This design was run with modified .lib files in place of the original ASAP7 PDK's. Gate delays, capacitances and power were changed (see the excerpt below), so these are not the results of the original ASAP7. The PDK's .lef, .gds and wire RC files are unchanged.

### src/rtl/if_fetch_queue_if.sv
// Bundles the fetch queue's instruction-memory port and decode handshake.
// The master side is the fetch queue; the slave side is memory plus decode.
interface if_fetch_queue_if #(
  parameter int WORD_W = 16
);
  logic [WORD_W-1:0] mem_addr;
  logic              mem_read;
  logic [1:0]        mem_byte_enable;
  logic              mem_resp;
  logic [WORD_W-1:0] mem_rdata;
  logic              out_valid;
  logic              out_ready;
  logic [WORD_W-1:0] out_pc;
  logic [WORD_W-1:0] out_inst;
  logic              out_pred_taken;

  modport master (
    output mem_addr, mem_read, mem_byte_enable,
    input  mem_resp, mem_rdata,
    output out_valid, out_pc, out_inst, out_pred_taken,
    input  out_ready
  );

  modport slave (
    input  mem_addr, mem_read, mem_byte_enable,
    output mem_resp, mem_rdata,
    input  out_valid, out_pc, out_inst, out_pred_taken,
    output out_ready
  );
endinterface

### src/rtl/if_fetch_queue.sv
// Fetch stage with a QDEPTH-entry prefetch queue between instruction memory and decode.
// Define FETCH_PREDECODE_EN to predict backward BR words taken at fetch time.
module if_fetch_queue #(
  parameter int              WORD_W   = 16,
  parameter int              QDEPTH   = 4,
  parameter logic [WORD_W-1:0] RESET_PC = '0
) (
  input  logic                         clk,
  input  logic                         rst_n,
  input  logic                         redirect_valid,
  input  logic [WORD_W-1:0]            redirect_pc,
  if_fetch_queue_if.master             bus,
  output logic [$clog2(QDEPTH+1)-1:0]  q_count
);

  localparam int PW = $clog2(QDEPTH);
  localparam int CW = $clog2(QDEPTH+1);

  typedef enum logic [1:0] {
    IDLE,
    FETCH,
    DISCARD
  } state_t;

  state_t            state, state_next;
  logic [WORD_W-1:0] fetch_pc, fetch_pc_next;
  logic [WORD_W-1:0] addr_q, addr_next;
  logic [CW-1:0]     count, count_next;
  logic [PW-1:0]     head, tail;

  logic [WORD_W-1:0] pc_q   [QDEPTH];
  logic [WORD_W-1:0] inst_q [QDEPTH];
  logic [QDEPTH-1:0] pred_q;

  logic              push, pop, room;
  logic              pred_hit;
  logic [WORD_W-1:0] seq_pc, push_next_pc;

  assign seq_pc = fetch_pc + WORD_W'(2);

`ifdef FETCH_PREDECODE_EN
  // Backward BR with all condition bits set is treated as an always-taken loop branch.
  logic [WORD_W-1:0] br_target;
  assign pred_hit  = (bus.mem_rdata[15:12] == 4'b0000) &&
                     (bus.mem_rdata[11:9] == 3'b111) && bus.mem_rdata[8];
  assign br_target = seq_pc + {{(WORD_W-10){bus.mem_rdata[8]}}, bus.mem_rdata[8:0], 1'b0};
  assign push_next_pc = pred_hit ? br_target : seq_pc;
`else
  assign pred_hit     = 1'b0;
  assign push_next_pc = seq_pc;
`endif

  // Next-state logic; a redirect overrides push, pop and any normal transition.
  always_comb begin
    push          = (state == FETCH) && bus.mem_resp && !redirect_valid;
    pop           = bus.out_valid && bus.out_ready && !redirect_valid;
    count_next    = redirect_valid ? '0 : count + CW'(push) - CW'(pop);
    room          = count_next < CW'(QDEPTH);
    state_next    = state;
    fetch_pc_next = fetch_pc;
    addr_next     = addr_q;

    unique case (state)
      IDLE: begin
        if (redirect_valid) begin
          fetch_pc_next = redirect_pc;
          addr_next     = redirect_pc;
          state_next    = FETCH;
        end else if (room) begin
          addr_next  = fetch_pc;
          state_next = FETCH;
        end
      end
      FETCH: begin
        if (redirect_valid) begin
          fetch_pc_next = redirect_pc;
          if (bus.mem_resp) begin
            addr_next  = redirect_pc;
            state_next = FETCH;
          end else begin
            state_next = DISCARD;
          end
        end else if (bus.mem_resp) begin
          fetch_pc_next = push_next_pc;
          if (room) begin
            addr_next  = push_next_pc;
            state_next = FETCH;
          end else begin
            state_next = IDLE;
          end
        end
      end
      DISCARD: begin
        // The stale read must finish at its original address before refetching.
        if (redirect_valid) fetch_pc_next = redirect_pc;
        if (bus.mem_resp) begin
          addr_next  = fetch_pc_next;
          state_next = FETCH;
        end
      end
      default: state_next = IDLE;
    endcase
  end

  always_ff @(posedge clk or negedge rst_n) begin
    if (!rst_n) begin
      state    <= IDLE;
      fetch_pc <= RESET_PC;
      addr_q   <= RESET_PC;
      count    <= '0;
      head     <= '0;
      tail     <= '0;
      pred_q   <= '0;
      for (int i = 0; i < QDEPTH; i++) begin
        pc_q[i]   <= '0;
        inst_q[i] <= '0;
      end
    end else begin
      state    <= state_next;
      fetch_pc <= fetch_pc_next;
      addr_q   <= addr_next;
      count    <= count_next;
      if (redirect_valid) begin
        head <= '0;
        tail <= '0;
      end else begin
        if (push) begin
          pc_q[tail]   <= fetch_pc;
          inst_q[tail] <= bus.mem_rdata;
          pred_q[tail] <= pred_hit;
          tail         <= tail + PW'(1);
        end
        if (pop) head <= head + PW'(1);
      end
    end
  end

  assign bus.mem_read        = (state == FETCH) || (state == DISCARD);
  assign bus.mem_addr        = addr_q;
  assign bus.mem_byte_enable = 2'b11;
  assign bus.out_valid       = (count != '0);
  assign bus.out_pc          = pc_q[head];
  assign bus.out_inst        = inst_q[head];
  assign bus.out_pred_taken  = pred_q[head];
  assign q_count             = count;

endmodule
### src/flat_wrapper.sv
// flat-port wrapper written by rule: the top's interface ports become plain ports
module if_fetch_queue_flat 
#(
  parameter int              WORD_W   = 16,
  parameter int              QDEPTH   = 4,
  parameter logic [WORD_W-1:0] RESET_PC = '0
)
  (clk, rst_n, redirect_valid, redirect_pc, q_count, bus_mem_addr, bus_mem_read, bus_mem_byte_enable, bus_mem_resp, bus_mem_rdata, bus_out_valid, bus_out_pc, bus_out_inst, bus_out_pred_taken, bus_out_ready);
  if_fetch_queue_if #(.WORD_W(WORD_W)) bus_i ();
  input  logic clk;
  input  logic rst_n;
  input  logic redirect_valid;
  input  logic [WORD_W-1:0] redirect_pc;
  output logic [$clog2(QDEPTH+1)-1:0] q_count;
  output wire logic [$bits(bus_i.mem_addr)-1:0] bus_mem_addr;
  output wire logic [$bits(bus_i.mem_read)-1:0] bus_mem_read;
  output wire logic [$bits(bus_i.mem_byte_enable)-1:0] bus_mem_byte_enable;
  input wire logic [$bits(bus_i.mem_resp)-1:0] bus_mem_resp;
  input wire logic [$bits(bus_i.mem_rdata)-1:0] bus_mem_rdata;
  output wire logic [$bits(bus_i.out_valid)-1:0] bus_out_valid;
  output wire logic [$bits(bus_i.out_pc)-1:0] bus_out_pc;
  output wire logic [$bits(bus_i.out_inst)-1:0] bus_out_inst;
  output wire logic [$bits(bus_i.out_pred_taken)-1:0] bus_out_pred_taken;
  input wire logic [$bits(bus_i.out_ready)-1:0] bus_out_ready;
  assign bus_mem_addr = bus_i.mem_addr;
  assign bus_mem_read = bus_i.mem_read;
  assign bus_mem_byte_enable = bus_i.mem_byte_enable;
  assign bus_i.mem_resp = bus_mem_resp;
  assign bus_i.mem_rdata = bus_mem_rdata;
  assign bus_out_valid = bus_i.out_valid;
  assign bus_out_pc = bus_i.out_pc;
  assign bus_out_inst = bus_i.out_inst;
  assign bus_out_pred_taken = bus_i.out_pred_taken;
  assign bus_i.out_ready = bus_out_ready;
  if_fetch_queue #(.WORD_W(WORD_W), .QDEPTH(QDEPTH), .RESET_PC(RESET_PC)) u_core (.clk(clk), .rst_n(rst_n), .redirect_valid(redirect_valid), .redirect_pc(redirect_pc), .bus(bus_i), .q_count(q_count));
endmodule
### config.mk
export PLATFORM = asap7
export DESIGN_NAME = if_fetch_queue_flat
export DESIGN_NICKNAME = d
export VERILOG_FILES = /design/src/rtl/if_fetch_queue_if.sv /design/src/rtl/if_fetch_queue.sv /design/src/flat_wrapper.sv
export SDC_FILE = /design/constraint.sdc
export NUM_CORES = 1
export LEC_CHECK = 0
export BUFFER_PORTS_ARGS = -buffer_cell BUFx3_ASAP7_75t_R
export CAP_MARGIN = 10
export CORE_MARGIN = 1
export CORE_UTILIZATION = 55
export CORNER = TC
export CTS_CLUSTER_SIZE = 25
export DETAILED_ROUTE_END_ITERATION = 7
export PLACE_DENSITY = 0.76
export REMOVE_ABC_BUFFERS = 1
export SYNTH_ARGS = -nofsm -noshare
export SYNTH_HDL_FRONTEND = slang
export SYNTH_SLANG_ARGS = --single-unit
export TC_NLDM_LIB_FILES = /design/modified/asap7sc7p5t_AO_RVT_TT_nldm_211120.lib /design/modified/asap7sc7p5t_INVBUF_RVT_TT_nldm_220122.lib /design/modified/asap7sc7p5t_OA_RVT_TT_nldm_211120.lib /design/modified/asap7sc7p5t_SIMPLE_RVT_TT_nldm_211120.lib /design/modified/asap7sc7p5t_SEQ_RVT_TT_nldm_220123.lib
export TNS_END_PERCENT = 1
### constraint.sdc
# times in ps, capacitances in fF
create_clock -name clk -period 760 [get_ports clk]
set_clock_uncertainty 5 [all_clocks]
set_input_delay 76 -clock clk [delete_from_list [all_inputs] [get_ports clk]]
set_output_delay 76 -clock clk [all_outputs]
set_load 5 [all_outputs]
### asap7_excerpts/config.mk
# From asap7/config.mk (excerpt)
# The design's config.mk overrides what is set with ?=.
export DONT_USE_CELLS          = *x1p*_ASAP7* *xp*_ASAP7*
export DONT_USE_CELLS          += SDF* ICG*
export MIN_ROUTING_LAYER       ?= M2
export MIN_CLK_ROUTING_LAYER   ?= M4
export MAX_ROUTING_LAYER       ?= M7
### asap7_excerpts/tech.lef
# From asap7/lef/asap7_tech_1x_201209.lef (excerpt)
LAYER M2
  TYPE ROUTING ;
  DIRECTION HORIZONTAL ;
  WIDTH 0.018 ;
  PITCH 0.045 0.036 ;
END M2
LAYER M3
  TYPE ROUTING ;
  DIRECTION VERTICAL ;
  PITCH 0.036 ;
  WIDTH 0.018 ;
END M3
LAYER M4
  TYPE ROUTING ;
  DIRECTION HORIZONTAL ;
  PITCH 0.048 ;
  WIDTH 0.024 ;
END M4
LAYER M5
  TYPE ROUTING ;
  DIRECTION VERTICAL ;
  PITCH 0.048 ;
  WIDTH 0.024 ;
END M5
LAYER M6
  TYPE ROUTING ;
  DIRECTION HORIZONTAL ;
  PITCH 0.064 ;
  WIDTH 0.032 ;
END M6
LAYER M7
  TYPE ROUTING ;
  DIRECTION VERTICAL ;
  PITCH 0.064 ;
  WIDTH 0.032 ;
  TYPE ROUTING ;
  DIRECTION VERTICAL ;
END M7
# From asap7/lef/asap7sc7p5t_28_R_1x_220121a.lef (excerpt)
SITE asap7sc7p5t
  CLASS CORE ;
  SIZE 0.054 BY 0.270 ;
END asap7sc7p5t
### asap7_excerpts/setRC.tcl
# From asap7/setRC.tcl (excerpt)
# kohm/um and fF/um, for estimates until the routed wires are extracted.
set_layer_rc -layer M2 -resistance 4.62311E-02 -capacitance 1.84542E-01
set_layer_rc -layer M3 -resistance 3.63251E-02 -capacitance 1.53955E-01
set_layer_rc -layer M4 -resistance 2.03083E-02 -capacitance 1.89434E-01
set_layer_rc -layer M5 -resistance 1.93005E-02 -capacitance 1.71593E-01
set_layer_rc -layer M6 -resistance 1.18619E-02 -capacitance 1.76146E-01
set_layer_rc -layer M7 -resistance 1.25311E-02 -capacitance 1.47030E-01
set_wire_rc -signal -resistance 3.23151E-02 -capacitance 1.73323E-01
set_wire_rc -clock -resistance 5.13971E-02 -capacitance 1.44549E-01
### asap7_excerpts/modified/cells.lib
/* modified .lib (not the original values) */
/* An excerpt, not the whole library; the values are the modified ones that the flow read. It holds,
   for a selection of cell families, the type with the most total area after synthesis of the first
   run. It also covers part of the worst setup path after synthesis of the first run. Some of that
   path's arcs have their delay table, with only the index points near the path's slews and loads.
   Of an arc's conditions, only those that set its delay on the path are kept. The other tables are
   samples, cut to their first index points. All files have the units and conditions of the first.
   Other cells, attributes and tables are omitted. */
/* /design/modified/asap7sc7p5t_AO_RVT_TT_nldm_211120.lib (modified) */
library (asap7sc7p5t_AO_RVT_TT_nldm_211120) {
  delay_model : table_lookup;
  capacitive_load_unit (1,ff);
  leakage_power_unit : "1pW";
  time_unit : "1ps";
  voltage_unit : "1V";
  nom_voltage : 0.7;
  lu_table_template (delay_template_7x7_x1) {
    variable_1 : input_net_transition;
    variable_2 : total_output_net_capacitance;
  }
  power_lut_template (power_template_7x7_x1) {
    variable_1 : input_transition_time;
    variable_2 : total_output_net_capacitance;
  }
  cell (AO21x1_ASAP7_75t_R) {
    area : 0.08748;
    leakage_power () {
      value : 202.626;
    }
    pin (Y) {
      direction : output;
      function : "(A1 * A2) + (B)";
      timing () {
        related_pin : "A1";
        timing_sense : positive_unate;
        timing_type : combinational;
        cell_fall (delay_template_7x7_x1) {
          index_1 ("10, 20");
          index_2 ("0.72, 1.44");
          values ( \
            "15.8764, 18.1577", \
            "18.3205, 20.5929" \
          );
        }
      }
      internal_power () {
        related_pin : "B";
        when : "(!A1 * !A2)";
        rise_power (power_template_7x7_x1) {
          index_1 ("5, 10");
          index_2 ("0.72, 1.44");
          values ( \
            "0.0626646, 0.0651781", \
            "0.0600854, 0.0624569" \
          );
        }
      }
    }
    pin (A1) {
      direction : input;
      capacitance : 0.528224;
    }
    pin (A2) {
      direction : input;
      capacitance : 0.541519;
    }
    pin (B) {
      direction : input;
      capacitance : 0.5422;
    }
  }
}
/* /design/modified/asap7sc7p5t_INVBUF_RVT_TT_nldm_220122.lib (modified) */
library (asap7sc7p5t_INVBUF_RVT_TT_nldm_211120) {
  lu_table_template (delay_template_7x7_x1) {
    variable_1 : input_net_transition;
    variable_2 : total_output_net_capacitance;
  }
  cell (BUFx2_ASAP7_75t_R) {
    area : 0.0729;
    leakage_power () {
      value : 193.725;
    }
    pin (Y) {
      direction : output;
      function : "A";
      timing () {
        related_pin : "A";
        timing_sense : positive_unate;
        timing_type : combinational;
        cell_fall (delay_template_7x7_x1) {
          index_1 ("10, 20, 40");
          index_2 ("2.88, 5.76, 11.52, 23.04");
          values ( \
            "19.5087, 23.93, 32.0601, 47.9105", \
            "22.528, 26.893, 35.1088, 50.9514", \
            "28.0741, 32.5128, 40.6757, 56.4477" \
          );
        }
      }
    }
    pin (A) {
      direction : input;
      capacitance : 0.539622;
    }
  }
  cell (INVx1_ASAP7_75t_R) {
    area : 0.04374;
    leakage_power () {
      value : 105.899;
    }
    pin (Y) {
      direction : output;
      function : "!A";
      timing () {
        related_pin : "A";
        timing_sense : negative_unate;
        timing_type : combinational;
        cell_fall (delay_template_7x7_x1) {
          index_1 ("5, 10");
          index_2 ("1.44, 2.88, 5.76");
          values ( \
            "7.30471, 11.3779, 19.5086", \
            "8.83885, 12.908, 21.0098" \
          );
        }
      }
    }
    pin (A) {
      direction : input;
      capacitance : 0.613729;
    }
  }
}
/* /design/modified/asap7sc7p5t_OA_RVT_TT_nldm_211120.lib (modified) */
library (asap7sc7p5t_OA_RVT_TT_nldm_211120) {
  lu_table_template (delay_template_7x7_x1) {
    variable_1 : input_net_transition;
    variable_2 : total_output_net_capacitance;
  }
  cell (OA21x2_ASAP7_75t_R) {
    area : 0.10206;
    leakage_power () {
      value : 357.422;
    }
    pin (Y) {
      direction : output;
      function : "(A1 * B) + (A2 * B)";
      timing () {
        related_pin : "B";
        timing_sense : positive_unate;
        timing_type : combinational;
        when : "(A1 * !A2)";
        cell_rise (delay_template_7x7_x1) {
          index_1 ("10, 20, 40");
          index_2 ("1.44, 2.88");
          values ( \
            "12.619, 14.6408", \
            "13.8778, 15.8964", \
            "16.1124, 18.1554" \
          );
        }
      }
    }
    pin (A1) {
      direction : input;
      capacitance : 0.576871;
    }
    pin (A2) {
      direction : input;
      capacitance : 0.608287;
    }
    pin (B) {
      direction : input;
      capacitance : 0.59556;
    }
  }
}
/* /design/modified/asap7sc7p5t_SIMPLE_RVT_TT_nldm_211120.lib (modified) */
library (asap7sc7p5t_SIMPLE_RVT_TT_nldm_211120) {
  lu_table_template (delay_template_7x7_x1) {
    variable_1 : input_net_transition;
    variable_2 : total_output_net_capacitance;
  }
  power_lut_template (power_template_7x7_x1) {
    variable_1 : input_transition_time;
    variable_2 : total_output_net_capacitance;
  }
  cell (AND2x2_ASAP7_75t_R) {
    area : 0.08748;
    leakage_power () {
      value : 211.198;
    }
    pin (Y) {
      direction : output;
      function : "(A * B)";
      timing () {
        related_pin : "A";
        timing_sense : positive_unate;
        timing_type : combinational;
        cell_rise (delay_template_7x7_x1) {
          index_1 ("5, 10");
          index_2 ("1.44, 2.88");
          values ( \
            "16.6784, 19.7538", \
            "17.718, 20.7842" \
          );
        }
      }
    }
    pin (A) {
      direction : input;
      capacitance : 0.386661;
    }
    pin (B) {
      direction : input;
      capacitance : 0.421058;
    }
  }
  cell (FAx1_ASAP7_75t_R) {
    area : 0.20412;
    leakage_power () {
      value : 324.649;
    }
    pin (CON) {
      direction : output;
      function : "(!A * !B) + (!A * !CI) + (!B * !CI)";
      timing () {
        related_pin : "CI";
        timing_sense : negative_unate;
        timing_type : combinational;
        when : "(!A * B)";
        cell_rise (delay_template_7x7_x1) {
          index_1 ("5, 10");
          index_2 ("0.72, 1.44");
          values ( \
            "12.7851, 16.8076", \
            "13.8499, 17.8555" \
          );
        }
      }
    }
    pin (SN) {
      direction : output;
      function : "(A * B * !CI) + (A * !B * CI) + (!A * B * CI) + (!A * !B * !CI)";
    }
    pin (A) {
      direction : input;
      capacitance : 1.49811;
    }
    pin (B) {
      direction : input;
      capacitance : 1.6373;
    }
    pin (CI) {
      direction : input;
      capacitance : 1.22546;
    }
  }
  cell (NAND2x1_ASAP7_75t_R) {
    area : 0.08748;
    leakage_power () {
      value : 130.467;
    }
    pin (Y) {
      direction : output;
      function : "(!A) + (!B)";
      timing () {
        related_pin : "B";
        timing_sense : negative_unate;
        timing_type : combinational;
        cell_rise (delay_template_7x7_x1) {
          index_1 ("10, 20, 40, 80");
          index_2 ("0.72, 1.44");
          values ( \
            "9.04418, 11.7201", \
            "11.8445, 14.9341", \
            "15.8206, 20.0359", \
            "21.4959, 27.3199" \
          );
        }
      }
      internal_power () {
        related_pin : "B";
        rise_power (power_template_7x7_x1) {
          index_1 ("5, 10, 20");
          index_2 ("0.72, 1.44");
          values ( \
            "0.164811, 0.171367", \
            "0.158327, 0.163464", \
            "0.151913, 0.155821" \
          );
        }
      }
    }
    pin (A) {
      direction : input;
      capacitance : 0.772343;
    }
    pin (B) {
      direction : input;
      capacitance : 0.772458;
    }
  }
  cell (NOR2x1_ASAP7_75t_R) {
    area : 0.08748;
    leakage_power () {
      value : 183;
    }
    pin (Y) {
      direction : output;
      function : "(!A * !B)";
      timing () {
        related_pin : "A";
        timing_sense : negative_unate;
        timing_type : combinational;
        cell_rise (delay_template_7x7_x1) {
          index_1 ("5, 10");
          index_2 ("0.72, 1.44, 2.88");
          values ( \
            "7.40693, 9.64603, 14.0571", \
            "8.60691, 10.8637, 15.2977" \
          );
        }
      }
    }
    pin (A) {
      direction : input;
      capacitance : 1.05143;
    }
    pin (B) {
      direction : input;
      capacitance : 1.06804;
    }
  }
  cell (OR3x1_ASAP7_75t_R) {
    area : 0.08748;
    leakage_power () {
      value : 142.253;
    }
    pin (Y) {
      direction : output;
      function : "(A) + (B) + (C)";
      timing () {
        related_pin : "A";
        timing_sense : positive_unate;
        timing_type : combinational;
        cell_rise (delay_template_7x7_x1) {
          index_1 ("5, 10");
          index_2 ("0.72, 1.44, 2.88");
          values ( \
            "8.38196, 10.3099, 13.9738", \
            "9.43765, 11.362, 15.0317" \
          );
        }
      }
    }
    pin (A) {
      direction : input;
      capacitance : 0.556018;
    }
    pin (B) {
      direction : input;
      capacitance : 0.519878;
    }
    pin (C) {
      direction : input;
      capacitance : 0.520147;
    }
  }
  cell (TIEHIx1_ASAP7_75t_R) {
    area : 0.04374;
    leakage_power () {
      value : 1.0522;
    }
    pin (H) {
      direction : output;
      function : "1";
    }
  }
  cell (XNOR2x2_ASAP7_75t_R) {
    area : 0.16038;
    pin (Y) {
      direction : output;
      function : "(A * B) + (!A * !B)";
      timing () {
        related_pin : "A";
        timing_sense : negative_unate;
        timing_type : combinational;
        when : "!B";
        cell_fall (delay_template_7x7_x1) {
          index_1 ("20, 40");
          index_2 ("1.44, 2.88");
          values ( \
            "26.592, 29.0869", \
            "29.8082, 32.3064" \
          );
        }
      }
    }
    pin (A) {
      direction : input;
      capacitance : 1.11855;
    }
    pin (B) {
      direction : input;
      capacitance : 1.0814;
    }
  }
  cell (XOR2x2_ASAP7_75t_R) {
    area : 0.16038;
    leakage_power () {
      value : 464.232;
    }
    pin (Y) {
      direction : output;
      function : "(A * !B) + (!A * B)";
    }
    pin (A) {
      direction : input;
      capacitance : 1.05896;
    }
    pin (B) {
      direction : input;
      capacitance : 1.11784;
    }
  }
}
/* /design/modified/asap7sc7p5t_SEQ_RVT_TT_nldm_220123.lib (modified) */
library (asap7sc7p5t_SEQ_RVT_TT_nldm_220123) {
  lu_table_template (delay_template_7x7) {
    variable_1 : input_net_transition;
    variable_2 : total_output_net_capacitance;
  }
  power_lut_template (passive_power_template_7x1) {
    variable_1 : input_transition_time;
  }
  cell (DFFASRHQNx1_ASAP7_75t_R) {
    area : 0.37908;
    leakage_power () {
      value : 340.495;
    }
    pin (QN) {
      direction : output;
      function : "IQN";
      timing () {
        related_pin : "CLK";
        timing_sense : non_unate;
        timing_type : rising_edge;
        cell_rise (delay_template_7x7) {
          index_1 ("5, 10");
          index_2 ("0.72, 1.44");
          values ( \
            "38.9774, 42.9192", \
            "40.2881, 44.2287" \
          );
        }
      }
    }
    pin (CLK) {
      direction : input;
      capacitance : 0.523076;
      internal_power () {
        when : "(!D * !RESETN * !SETN * !QN)";
        rise_power (passive_power_template_7x1) {
          index_1 ("5, 10, 20");
          values ( \
            "0.176229, 0.174311, 0.17109" \
          );
        }
      }
    }
    pin (D) {
      direction : input;
      capacitance : 0.634697;
    }
    pin (RESETN) {
      direction : input;
      capacitance : 0.835963;
    }
    pin (SETN) {
      direction : input;
      capacitance : 1.21978;
    }
    ff (IQN,IQNN) {
      clear : "!SETN";
      clocked_on : "CLK";
      next_state : "!D";
      preset : "!RESETN";
    }
  }
}
The following results are with the modified .lib, not the original.
* Word-level counts from Yosys, hierarchy flattened
Cells that the tools add are included.
** Operators by class
- Equality and inequality tests :: 7
- Magnitude comparators :: 7
- Reductions and logical operators :: 19
- Mux-type cells :: 39
- $add $sub $neg :: 5
- Bitwise operators :: 5
** Operators by type and width (count)
- 2-to-1 mux 16 bit :: 15
- bitwise mux 64 bit :: 2
- binary-select mux 16 bit (select 2 bit) :: 2
- one-hot mux 16 bit (3 select lines) :: 1
- demux 16 bit (select 2 bit) :: 1
- one-hot mux 16 bit (2 select lines) :: 1
- 2-to-1 mux 2 bit :: 10
- adder 16 x 2 -> 16 bit (second input constant) :: 1
- >= comparator 3 bit (second input constant) :: 2
- logical AND 1 bit :: 6
- less-than comparator 2 x 3 -> 1 bit (second input constant) :: 2
- inequality test 3 x 2 -> 1 bit (second input constant) :: 2
- NOT 2 -> 3 bit :: 2
- one-hot mux 2 bit (3 select lines) :: 1
- nonzero test 2 bit :: 3
- nonzero test 3 bit :: 2
- AND reduction 5 bit :: 1
- adder 2 x 1 -> 2 bit (second input constant) :: 2
- bitwise AND 4 bit :: 1
- inequality test 2 bit (second input constant) :: 2
- NOT 4 bit :: 1
- AND reduction 2 bit :: 2
- adder 3 x 1 -> 3 bit :: 1
- less-than comparator 3 x 1 -> 1 bit (second input constant) :: 1
- 16 further kinds :: 18
** Storage, ports and cells
- Register bits :: 173
- Logic and storage cells :: 97
- Output and inout bits :: 56

* Logic depth before layout (Yosys ltp)
Gate-level depths: netlist of the first run.
- Word-level depth :: 11
- Mapped depth :: 12
- Mapped depth without buffers :: 10

* Worst setup path before layout of the first run
OpenSTA, ideal clock, no wires.
- Path type :: input to register
- From :: input port redirect_valid
- To :: register u_core.addr_q[10], in the netlist u_core.bus.mem_addr[10]
- Buffers on the path :: 3
- Data required time :: 741.2 ps
- Stages :: 12
- Setup time :: 13.8 ps
- Slack :: 443.8 ps
- Data arrival time :: 297.4 ps
- Cells stage by stage :: INVx1 -> BUFx2 -> BUFx2 -> AO21x1 -> AO21x1 -> FAx1 -> XNOR2x2 -> XNOR2x2 -> OAI21x1 -> BUFx2 -> NAND2x1 -> OA21x2
** On the way
- Word-level cells in the longest chain between the ends :: 8
- Elaborated cells on any way between the ends :: 15
- Those cells by class :: 2 x add/sub; 1 x order compare; 2 x eq/ne; 6 x mux; 4 x reduce/logical
** Ends and longest elaborated chain
- start: declaration :: RTL line flat_wrapper.sv:12 : input logic redirect_valid;
- zero test 1 bit :: RTL line if_fetch_queue.sv:55, if_fetch_queue.sv:56
- logical AND 1 bit :: RTL line if_fetch_queue.sv:55 : push = (state == FETCH) && bus.mem_resp && !redirect_valid;
- adder 3 x 1 -> 3 bit :: RTL line if_fetch_queue.sv:57 : count_next = redirect_valid ? '0 : count + CW'(push) - CW'(pop);
- subtractor 3 x 1 -> 3 bit :: RTL line if_fetch_queue.sv:57
- 2-to-1 mux 3 bit :: RTL line if_fetch_queue.sv:57
- less-than comparator 3 bit :: RTL line if_fetch_queue.sv:58 : room = count_next < CW'(QDEPTH);
- inequality test 3 x 2 -> 1 bit (no source line)
- AND reduction 5 bit (no source line)
- end signal: assignment :: RTL line if_fetch_queue.sv:121 : addr_q <= addr_next;
- end: declaration :: RTL line if_fetch_queue.sv:27 : logic [WORD_W-1:0] addr_q, addr_next;
Parallel ways exist; a longest one is shown, timed or not. The select of a mux whose other input is x is not followed.
A chain may end at the register's enable or synchronous reset.

* Final worst setup path of the first run
- From :: register u_core.head[1]
- To :: output port bus_out_pc[11]
** On the way
- Word-level cells in the longest chain between the ends :: 4
** Ends and longest elaborated chain
- start: declaration :: RTL line if_fetch_queue.sv:29 : logic [PW-1:0] head, tail;
- start signal: assignment :: RTL line if_fetch_queue.sv:133 : if (pop) head <= head + PW'(1);
- NOT 2 -> 3 bit (implied by the code) :: RTL line if_fetch_queue.sv:142 : assign bus.out_pc = pc_q[head];
- binary-select mux 16 bit (select 2 bit) :: RTL line if_fetch_queue.sv:142
- 2-to-1 mux 16 bit (implied by the code) (2 in series) :: RTL line if_fetch_queue.sv:142
- end: declaration :: RTL line flat_wrapper.sv:21 : output wire logic [$bits(bus_i.out_pc)-1:0] bus_out_pc;
No other way between the ends. The select of a mux whose other input is x is not followed.

* Cells and area after synthesis of the first run, for the excerpt's cell types
** Instances and area
- DFFASRHQNx1 :: count 173, area of all instances 65.581 µm²
- AO21x1 :: count 154, area of all instances 13.472 µm²
- NAND2x1 :: count 96, area of all instances 8.398 µm²
- OA21x2 :: count 72, area of all instances 7.348 µm²
- NOR2x1 :: count 76, area of all instances 6.648 µm²
- AND2x2 :: count 66, area of all instances 5.774 µm²
- BUFx2 :: count 65, area of all instances 4.738 µm²
- INVx1 :: count 101, area of all instances 4.418 µm²
- OR3x1 :: count 20, area of all instances 1.750 µm²
- XOR2x2 :: count 7, area of all instances 1.123 µm²
- XNOR2x2 :: count 6, area of all instances 0.962 µm²
- FAx1 :: count 1, area of all instances 0.204 µm²
- TIEHIx1 :: count 1, area of all instances 0.044 µm²
- types not in the excerpt (21) :: count 119, area of all instances 13.661 µm²
- total :: count 957, area of all instances 134.121 µm²

* Worst setup path after synthesis of the first run, arc by arc
OpenSTA, ideal clock, no wires.
** Launch
- Path type :: input to register
- Arrival at the input port :: 76.0 ps
** Arcs
- INVx1 :: timing arc A -> Y, edge in and out rise -> fall, input transition 0.0 ps, fanout 3, load 1.74 fF, arc delay 6.6 ps, output arrival 82.6 ps
- BUFx2 :: timing arc A -> Y, edge in and out fall -> fall, input transition 11.1 ps, fanout 10, load 6.10 fF, arc delay 24.8 ps, output arrival 107.4 ps
- BUFx2 :: timing arc A -> Y, edge in and out fall -> fall, input transition 20.8 ps, fanout 10, load 5.09 fF, arc delay 26.1 ps, output arrival 133.5 ps
- AO21x1 :: timing arc A1 -> Y, edge in and out fall -> fall, input transition 18.1 ps, fanout 1, load 0.54 fF, arc delay 17.3 ps, output arrival 150.8 ps
- AO21x1 :: timing arc A2 -> Y, edge in and out fall -> fall, input transition 6.7 ps, fanout 1, load 1.23 fF, arc delay 16.1 ps, output arrival 166.9 ps
- FAx1 :: timing arc CI -> CON, edge in and out fall -> rise, input transition 9.9 ps, fanout 1, load 1.11 fF, arc delay 16.0 ps, output arrival 182.9 ps
- XNOR2x2 :: timing arc A -> Y, edge in and out rise -> fall, input transition 30.3 ps, fanout 1, load 0.96 fF, arc delay 27.4 ps, output arrival 210.3 ps
- XNOR2x2 :: timing arc B -> Y, edge in and out fall -> rise, input transition 7.2 ps, fanout 3, load 2.79 fF, arc delay 22.1 ps, output arrival 232.4 ps
- OAI21x1 :: timing arc A1 -> Y, edge in and out rise -> fall, input transition 12.7 ps, fanout 8, load 4.32 fF, arc delay 10.9 ps, output arrival 243.4 ps
- BUFx2 :: timing arc A -> Y, edge in and out fall -> fall, input transition 18.1 ps, fanout 10, load 8.10 fF, arc delay 29.7 ps, output arrival 273.0 ps
- NAND2x1 :: timing arc B -> Y, edge in and out fall -> rise, input transition 26.3 ps, fanout 1, load 0.60 fF, arc delay 12.5 ps, output arrival 285.5 ps
- OA21x2 :: timing arc B -> Y, edge in and out rise -> rise, input transition 13.2 ps, fanout 1, load 0.63 fF, arc delay 11.9 ps, output arrival 297.4 ps
** At the end point
- Data arrival time :: 297.4 ps
- Data required time :: 741.2 ps
- Slack :: 443.8 ps

The following results are with the modified .lib, not the original.
==> results of run 1 <==
stage by stage:
step	util	area, um2	setup slack (ps)	std cells	hold slack, ps
2_1_floorplan	-	136	240	1058	35.9
3_3_place_gp	0.618	148	314	1267	37.7
3_5_place_dp	0.618	148	308	1267	37.7
4_1_cts	0.640	153	242	1299	12.4
5_1_grt	0.640	153	220	1299	10.7
6_report	0.640	153	241	1299	14.5
cell families after synthesis:
logic type / after synthesis
simple gates: 292
compound gates: 302
buf+inv: 174
other cells: 1
flops: 173
fa+ha+maj: 2
xor+xnor: 13
power by group:
part	internal [W]	total, W	switching [W]
Combinational	0.000250	0.000575	0.000325
Sequential	0.000277	0.000376	0.0000988
Clock	0.000143	0.000252	0.000109
cells in the final DEF, fill, tap and decap left out, types with 3 or more instances in the layout:
| cell type | instances |
|---|---|
| NOR2x1 | 76 |
| AND2x2 | 66 |
| DFFASRHQNx1 | 173 |
| INVx1 | 101 |
| OR2x2 | 7 |
| AND3x1 | 6 |
| TIEHIx1 | 175 |
| OA211x2 | 37 |
| BUFx10 | 16 |
| INVx4 | 4 |
| OR3x1 | 20 |
| OR5x1 | 5 |
| NAND2x1 | 96 |
| OA21x2 | 72 |
| XOR2x2 | 7 |
| AOI21x1 | 26 |
| AO21x1 | 154 |
| XNOR2x2 | 6 |
| BUFx2 | 3 |
| BUFx3 | 92 |
| OAI21x1 | 5 |
| OR4x1 | 11 |
registers in the layout (all words and copies together), names as in the netlist:
signal               flops
u_core.inst_q           64
u_core.bus.mem_addr     16
u_core.tail              2
u_core.fetch_pc         16
u_core.head              2
u_core.pred_q            4
u_core.state             2
u_core.pc_q             64
u_core.q_count           3
final timing paths:
kind,startpoint,to,depth (start not counted)
max in group asynchronous,rst_n,u_core.fetch_pc[7],2
setup / recovery,u_core.head[1],bus_out_pc[11],4
hold reg to reg,u_core.bus.mem_addr[8],u_core.bus.mem_addr[8],1
hold / removal,redirect_pc[0],u_core.fetch_pc[0],2
setup reg to reg,u_core.state[0],u_core.inst_q[13],6
min in group asynchronous,rst_n,u_core.pred_q[0],1
final cells by class:
type	count	area share
Sequential cell	173	0.428
Tie cell	175	0.0499
Multi-Input combinational cell	609	0.381
Clock inverter	8	0.00457
Clock buffer	24	0.0306
Inverter	101	0.0288
Tap cell	114	0.0217
Timing Repair Buffer	95	0.0551
metal layers:
layer	global-route usage	vias up	share of wire
M1	-	3379	-
M2	0.245	5042	0.38
M3	0.202	572	0.49
M4	0.0275	55	0.11
M5	0.0194	0	0.018
M6	0	0	0
M7	0	-	0
worst register-to-register path, stage delays in order, from the launching register on:
cell and delay, ps:
DFFASRHQNx1 96, INVx1 35, AND3x1 38, AND4x1 107, BUFx3 54, AND2x2 25
AO21x1 11
==> impl_metrics.ini, run 1 <==
[timing]
finalSetupViolations = 0
fmax_ghz = 1.93
hold_viol = 0
rsz0062_at_grt = no
drv_slew = 0
worst_pin_slew_ps = 282
relSlewSlack = 0.119
post-route-period-util = 0.683
setup-tns-final_ps = 0
min_period_ps = 519

[logic_synthesis]
synth-xor-area-share = 0.0155
synth_area_per_cell_um2 = 0.140
synthArstFlopShare = 1.00
yosysMostFrequentCell = DFFASRHQNx1
post_synth_inst_count = 957
synthDistinctLibCells = 34
synth_comb_area_leader = compound AO/OA/AOI/OAI gates
synth_flop_cell = DFFASRHQNx1
synth_area_leader_cell = DFFASRHQNx1
synthAdderAreaFrac = 0.00250
synth-compound-area-share = 0.223
yosys_warnings = 1
yosysTopAreaCellShare = 0.489
synth_area_leaders = DFFASRHQNx1 49%, AO21x1 10%, NAND2x1 6.3%, OA21x2 5.5%, NOR2x1 5.0%
synth_common_cells = 173 x DFFASRHQNx1, 154 x AO21x1, 101 x INVx1
yosys.area_share.simple = 0.194
ys_ff_latch = 173
syn_area_um2 = 134
ys_seq_area_frac = 0.489

[route]
via_per_inst = 6.97
route.m3.wl_um = 1230
drt-pass1-iter-count = 4
drc = 0
drtIter0Drc = 264
vias = 9048
m4_length_um = 275
drtAntennaViolNets = 0
wl_per_cell_um = 1.93
totalWireLength_um = 2500
wl_m2_um = 954

[clock_tree]
h-tree-depth = 4
hold_buffers = 0
cts_made_buffers = 17
cts_buffer_depth = 2
cts_root_buf = BUFx4
clk_latency_ps = 71
ctsResizeCount = 0
cts_tree = built
postCtsSetupBuffers = 0
clock-sinks = 173
path_clk_slew_ps = 15

[floorplanning]
num_rows = 57
dieWidth_um = 17.6
core_um2 = 239
ios = 93
start_util = 0.560
die_height_um = 17.6
die_area_um2 = 310

[final_layout]
final-seq-area_um2 = 65.6
multi_input_area_um2 = 58.4
finalNetCount = 1210
drive_gt1_frac = 0.277
final.fill_count = 1302
n_antenna_cell = 0
area_growth_pct = 14.3

[global_routing]
grt_max_degree = 135
overflow = 0
grt_pass1_vias = 8316
grt_first_pass_wirelength_um = 4050
grt_use_total = 0.100

[critical_path]
worstSetupPathType = flop to output pin
reg2reg_slack_ps = 372
crit_family = buffers and inverters
path_cells = INVx1 > OA211x2 > AO21x1 > BUFx3
worstPathRequired_ps = 679
cpPeakStageDelay_ps = 137
crit_buf_inv = 2
crit_fanout = 35
worstSetupEndpointType = output pin
startpoint_type = flop
arrival_ps = 438
crit_slowest_cell = DFFASRHQNx1

[status]
outcome = complete, no violations

[power_and_ir_drop]
p_leak_nw = 167
irDropWorstVdd_mv = 2.51
p_per_area_mw_per_mm2 = 7850
finalPower_w = 0.00120

[run]
drv_cap = 0

[hold_path]
hold_class = input port to flop

[placed_design]
hpwl_um = 1610
io_buffers = 90
gp_congestion = 0.546
No activity file was read; power rests on OpenSTA's default activity.
==> run 2: changes to the inputs <==
Clock period 760 ps to 510 ps, I/O delays scaled along.
The following results are with the modified .lib, not the original.
==> run 2 against run 1 <==
Net effect: the flow now finishes with violations (slew limit); via count up 1.9%; flip-flop and latch count stayed put; critical path type unchanged; die area unchanged; first-iteration DRC count is 4.5% lower; wire length fell by 0.12%; sequential power grew 46%; combinational power grew 52%; critical path depth up 1; worst setup slack got worse by 140 ps; highest routed layer unchanged.
==> impl_metrics.ini, run 2 (synthesis results as in run 1) <==
[timing]
final.setup.worst_slack_ps = 101
rsz0062_at_grt = no
setup-tns-final_ps = 0
min_period_ps = 409
relSlewSlack = -0.0699
holdWs_ps = 2.01
fmax_ghz = 2.45
drv_slew = 149
finalSetupViolations = 0
post-route-period-util = 0.802
worst_pin_slew_ps = 342
hold_viol = 0

[clock_tree]
cts_tree = built
h-tree-depth = 4
cts_made_buffers = 17
clk_latency_ps = 71
cts_buffer_depth = 2
clock-sinks = 173
cts_root_buf = BUFx4
path_clk_slew_ps = 16

[final_layout]
drive_gt1_frac = 0.288
finalNetCount = 1233
final_cell_mix = 175 x TIEHIx1, 173 x DFFASRHQNx1, 154 x AO21x1
final_area_um2 = 154
top_regs = u_core.inst_q (64), u_core.pc_q (64)
area_growth_pct = 15.0
n_antenna_cell = 0
final_common_cell = TIEHIx1

[route]
totalWireLength_um = 2500
via_per_inst = 6.99
wl_per_cell_um = 1.90
wl_m2_um = 959
vias = 9216
drtIter0Drc = 252
route.m3.wl_um = 1200
m4_length_um = 301
drt-pass1-iter-count = 3
drc = 0
drtAntennaViolNets = 0

[power_and_ir_drop]
irDropWorstVdd_mv = 4.90
finalPower_w = 0.00176
p_per_area_mw_per_mm2 = 11400
p_leak_nw = 168

[placed_design]
dp_slack_ps = 127
io_buffers = 90
dpl_cell_area_um2 = 148
hpwl_um = 1590
gp_congestion = 0.535

[global_routing]
grt_max_degree = 131
grt_first_pass_wirelength_um = 4050
grt_use_total = 0.101
grt_pass1_vias = 8416
overflow = 0

[critical_path]
reg2reg_slack_ps = 157
worstPathRequired_ps = 454
arrival_ps = 353
startpoint_type = flop
worstSetupEndpointType = output pin
crit_fanout = 130
worstSetupPathType = flop to output pin

[hold_path]
hold_class = input port to flop

[floorplanning]
die_area_um2 = 310
die_height_um = 17.6
dieWidth_um = 17.6
ios = 93
core_um2 = 239
start_util = 0.560
num_rows = 57

[run]
drv_cap = 0

[status]
outcome = complete, but fails checks
violations = slew limit
[run 2: timing repair]
| item | in CTS | in global routing |
|---|---|---|
| setup buffers | 0 | 0 |
| endpoints found under the setup margin | 0 | 0 |
| hold endpoints to repair | 39 | 3 |
| hold buffers | 19 | 2 |
| gates resized for setup | 0 | 0 |
[run 2: path summary, 6_finish.rpt]
check,from,end,depth (start not counted)
min in group asynchronous,rst_n,u_core.pred_q[1],3
max in group asynchronous,rst_n,u_core.pc_q[20],4
worst min-delay path,redirect_pc[0],u_core.fetch_pc[0],3
worst min register to register,u_core.pc_q[16],u_core.pc_q[16],1
worst max register to register,u_core.state[1],u_core.bus.mem_addr[15],9
worst max-delay path,u_core.head[0],bus_out_pc[0],5
[run 2: report_power, final]
group / internal [W] / leakage (nW) / switching [W]
Clock: 0.000185 / 9.92 / 0.000157
Sequential: 0.000413 / 35.8 / 0.000137
Combinational: 0.000379 / 123 / 0.000494
[run 2: layout make-up]
cell class	count	area (um2)
fill	1291	85.1
timing repair buffer	118	10.2
clock buffer	21	4.07
tap	114	3.32
tie	175	7.65
multi-input combinational	609	58.4
sequential	173	65.6
inverter	101	4.42
clock inverter	7	0.583
[run 2: routing by layer]
metal / part of all wire / global-route usage
M7: 0 / 0
M5: 0.017 / 0.0175
M3: 0.48 / 0.197
M4: 0.12 / 0.0288
M2: 0.38 / 0.253
M6: 0 / 0
[run 2: stage by stage]
step,instances,utilization
2_1_floorplan,1058,-
3_3_place_gp,1269,0.619
3_5_place_dp,1269,0.619
4_1_cts,1316,0.644
5_1_grt,1318,0.645
6_report,1318,0.645
[run 2: worst max-delay path, cell delays in order, from the launching register on]
cell and delay (ps):
DFFASRHQNx1 59, BUFx6f 28, NOR2x1 36, AO21x1 21, AO21x1 16, BUFx3 19
==> run 3: changes to the inputs <==
Settings changed: CORE_UTILIZATION 55 to 54, PLACE_DENSITY 0.76 to 0.78.
Clock period 510 ps to 365 ps, I/O delays scaled along.
The following results are with the modified .lib, not the original.
==> run 3 against run 2 <==
Net effect: the run now ends clean; flip-flop and latch count unchanged; combinational power up 41%; worst setup slack got worse by 58 ps; clock power rose by 68%; largest cell class unchanged; highest routed layer unchanged.
==> impl_metrics.ini, run 3 (synthesis results as in run 1) <==
[clock_tree]
cts_buffer_depth = 2
postCtsSetupBuffers = 0
cts_made_buffers = 17
cts_root_buf = BUFx4
hold_buffers = 50
ctsResizeCount = 0
path_clk_slew_ps = 17
cts_tree = built
h-tree-depth = 4
clock-sinks = 173
clk_latency_ps = 72

[power_and_ir_drop]
p_leak_nw = 177
irDropWorstVdd_mv = 7.15
p_per_area_mw_per_mm2 = 16000
finalPower_w = 0.00257

[route]
totalWireLength_um = 2660
wl_per_cell_um = 1.94
via_per_inst = 6.96
m4_length_um = 313
wl_m2_um = 974
route.m3.wl_um = 1340
drc = 0
vias = 9522
drtIter0Drc = 204
drtAntennaViolNets = 0
drt-pass1-iter-count = 4

[floorplanning]
dieWidth_um = 17.8
die_height_um = 17.8
start_util = 0.545
ios = 93
core_um2 = 246
num_rows = 58
die_area_um2 = 315

[timing]
post-route-period-util = 0.882
relSlewSlack = 0.375
holdWs_ps = 2.07
drv_slew = 0
min_period_ps = 322
hold_viol = 0
fmax_ghz = 3.11
final.setup.worst_slack_ps = 43.0
worst_pin_slew_ps = 200
finalSetupViolations = 0
rsz0062_at_grt = no

[final_layout]
final_area_um2 = 160
top_regs = u_core.inst_q (64), u_core.pc_q (64)
area_growth_pct = 19.5
final-seq-area_um2 = 65.6
n_antenna_cell = 0
final_cell_mix = 175 x TIEHIx1, 173 x DFFASRHQNx1, 154 x AO21x1
final_common_cell = TIEHIx1
drive_gt1_frac = 0.315
fin_cells = 1368
finalNetCount = 1278
multi_input_area_um2 = 58.4
final.fill_count = 1273

[critical_path]
worstSetupEndpointType = output pin
crit_fanout = 52
worstSetupPathType = flop to output pin
crit_buf_inv = 2
crit_family = buffers and inverters
crit_slowest_cell = BUFx3
startpoint_type = flop
path_cells = BUFx3 > NOR2x1 > AO21x1 > AO21x1 > BUFx3
regToRegStartpoint = u_core.q_count[1]
cpPeakStageDelay_ps = 57
cp-startpoint = u_core.head[0]
worstPathRequired_ps = 324
arrival_ps = 281

[placed_design]
dp_cells = 1279
dpl_cell_area_um2 = 149
hpwl_um = 1650
io_buffers = 90
dp_slack_ps = 65.0
gp_congestion = 0.534

[global_routing]
overflow = 0
grt_max_degree = 83
grt_first_pass_wirelength_um = 4270
grt_pass1_vias = 8547
grt_use_total = 0.102

[status]
outcome = complete, no violations

[run]
drv_cap = 0

[hold_path]
min_from = bus_out_ready
hold_class = input port to flop
[run 3: changes by cell type in the layout (fill, tap and decap cells not counted), moves of 2 or more]
cell	previous run	this run
BUFx6f	1	5
BUFx2	23	58
CKINVDCx5p33	0	3
CKINVDCx8	0	2
BUFx24	1	3
BUFx3	94	99
INVx4	5	3
[run 3: path summary, 6_finish.rpt]
check                                         end  slack (ps)  cells past startpoint
setup reg to reg           u_core.bus.mem_addr[4]          56                     11
setup / recovery                    bus_out_pc[1]          43                      5
min in group asynchronous         u_core.pc_q[20]           4                      3
hold reg to reg            u_core.bus.mem_addr[8]          38                      1
max in group asynchronous       u_core.inst_q[40]         248                      4
hold / removal                     u_core.head[0]           2                      4
[run 3: cell type report]
type | count | area share
clock inverter | 11 | 0.0149
inverter | 101 | 0.0276
multi-input combinational | 609 | 0.365
tie | 175 | 0.0478
sequential | 173 | 0.409
timing repair buffer | 163 | 0.0856
clock buffer | 20 | 0.0292
tap | 116 | 0.0211
[run 3: worst register-to-register path, delay by kind of cell, from the launching register on]
family | cells | stage delay, ps
adders and majority gates | 1 | 17
xor gates and xnor gates | 2 | 50
and+or+nand+nor | 4 | 77
AOI/OAI and AO/OA | 3 | 54
DFF | 1 | 53
buffers and inverters | 1 | 37
[run 3: report_power, final]
part | internal (W) | leakage (nW) | switching, W
sequential | 0.000576 | 35.8 | 0.000194
combinational | 0.000534 | 128 | 0.000697
clock | 0.000319 | 13.4 | 0.000253
[run 3: routing by layer]
layer | GRT usage | vias to the layer above | share of wire
M7 | 0 | - | 0
M6 | 0 | 0 | 0
M5 | 0.0152 | 0 | 0.012
M4 | 0.0245 | 49 | 0.12
M3 | 0.209 | 691 | 0.50
M2 | 0.254 | 5268 | 0.37
M1 | - | 3514 | -
[run 3: metrics by stage]
stage | setup TNS (ps) | util
after floorplan | -3572 | -
after global placement | 0 | 0.605
after detailed placement | 0 | 0.605
after CTS | 0 | 0.649
after global routing | 0 | 0.651
final | 0 | 0.651
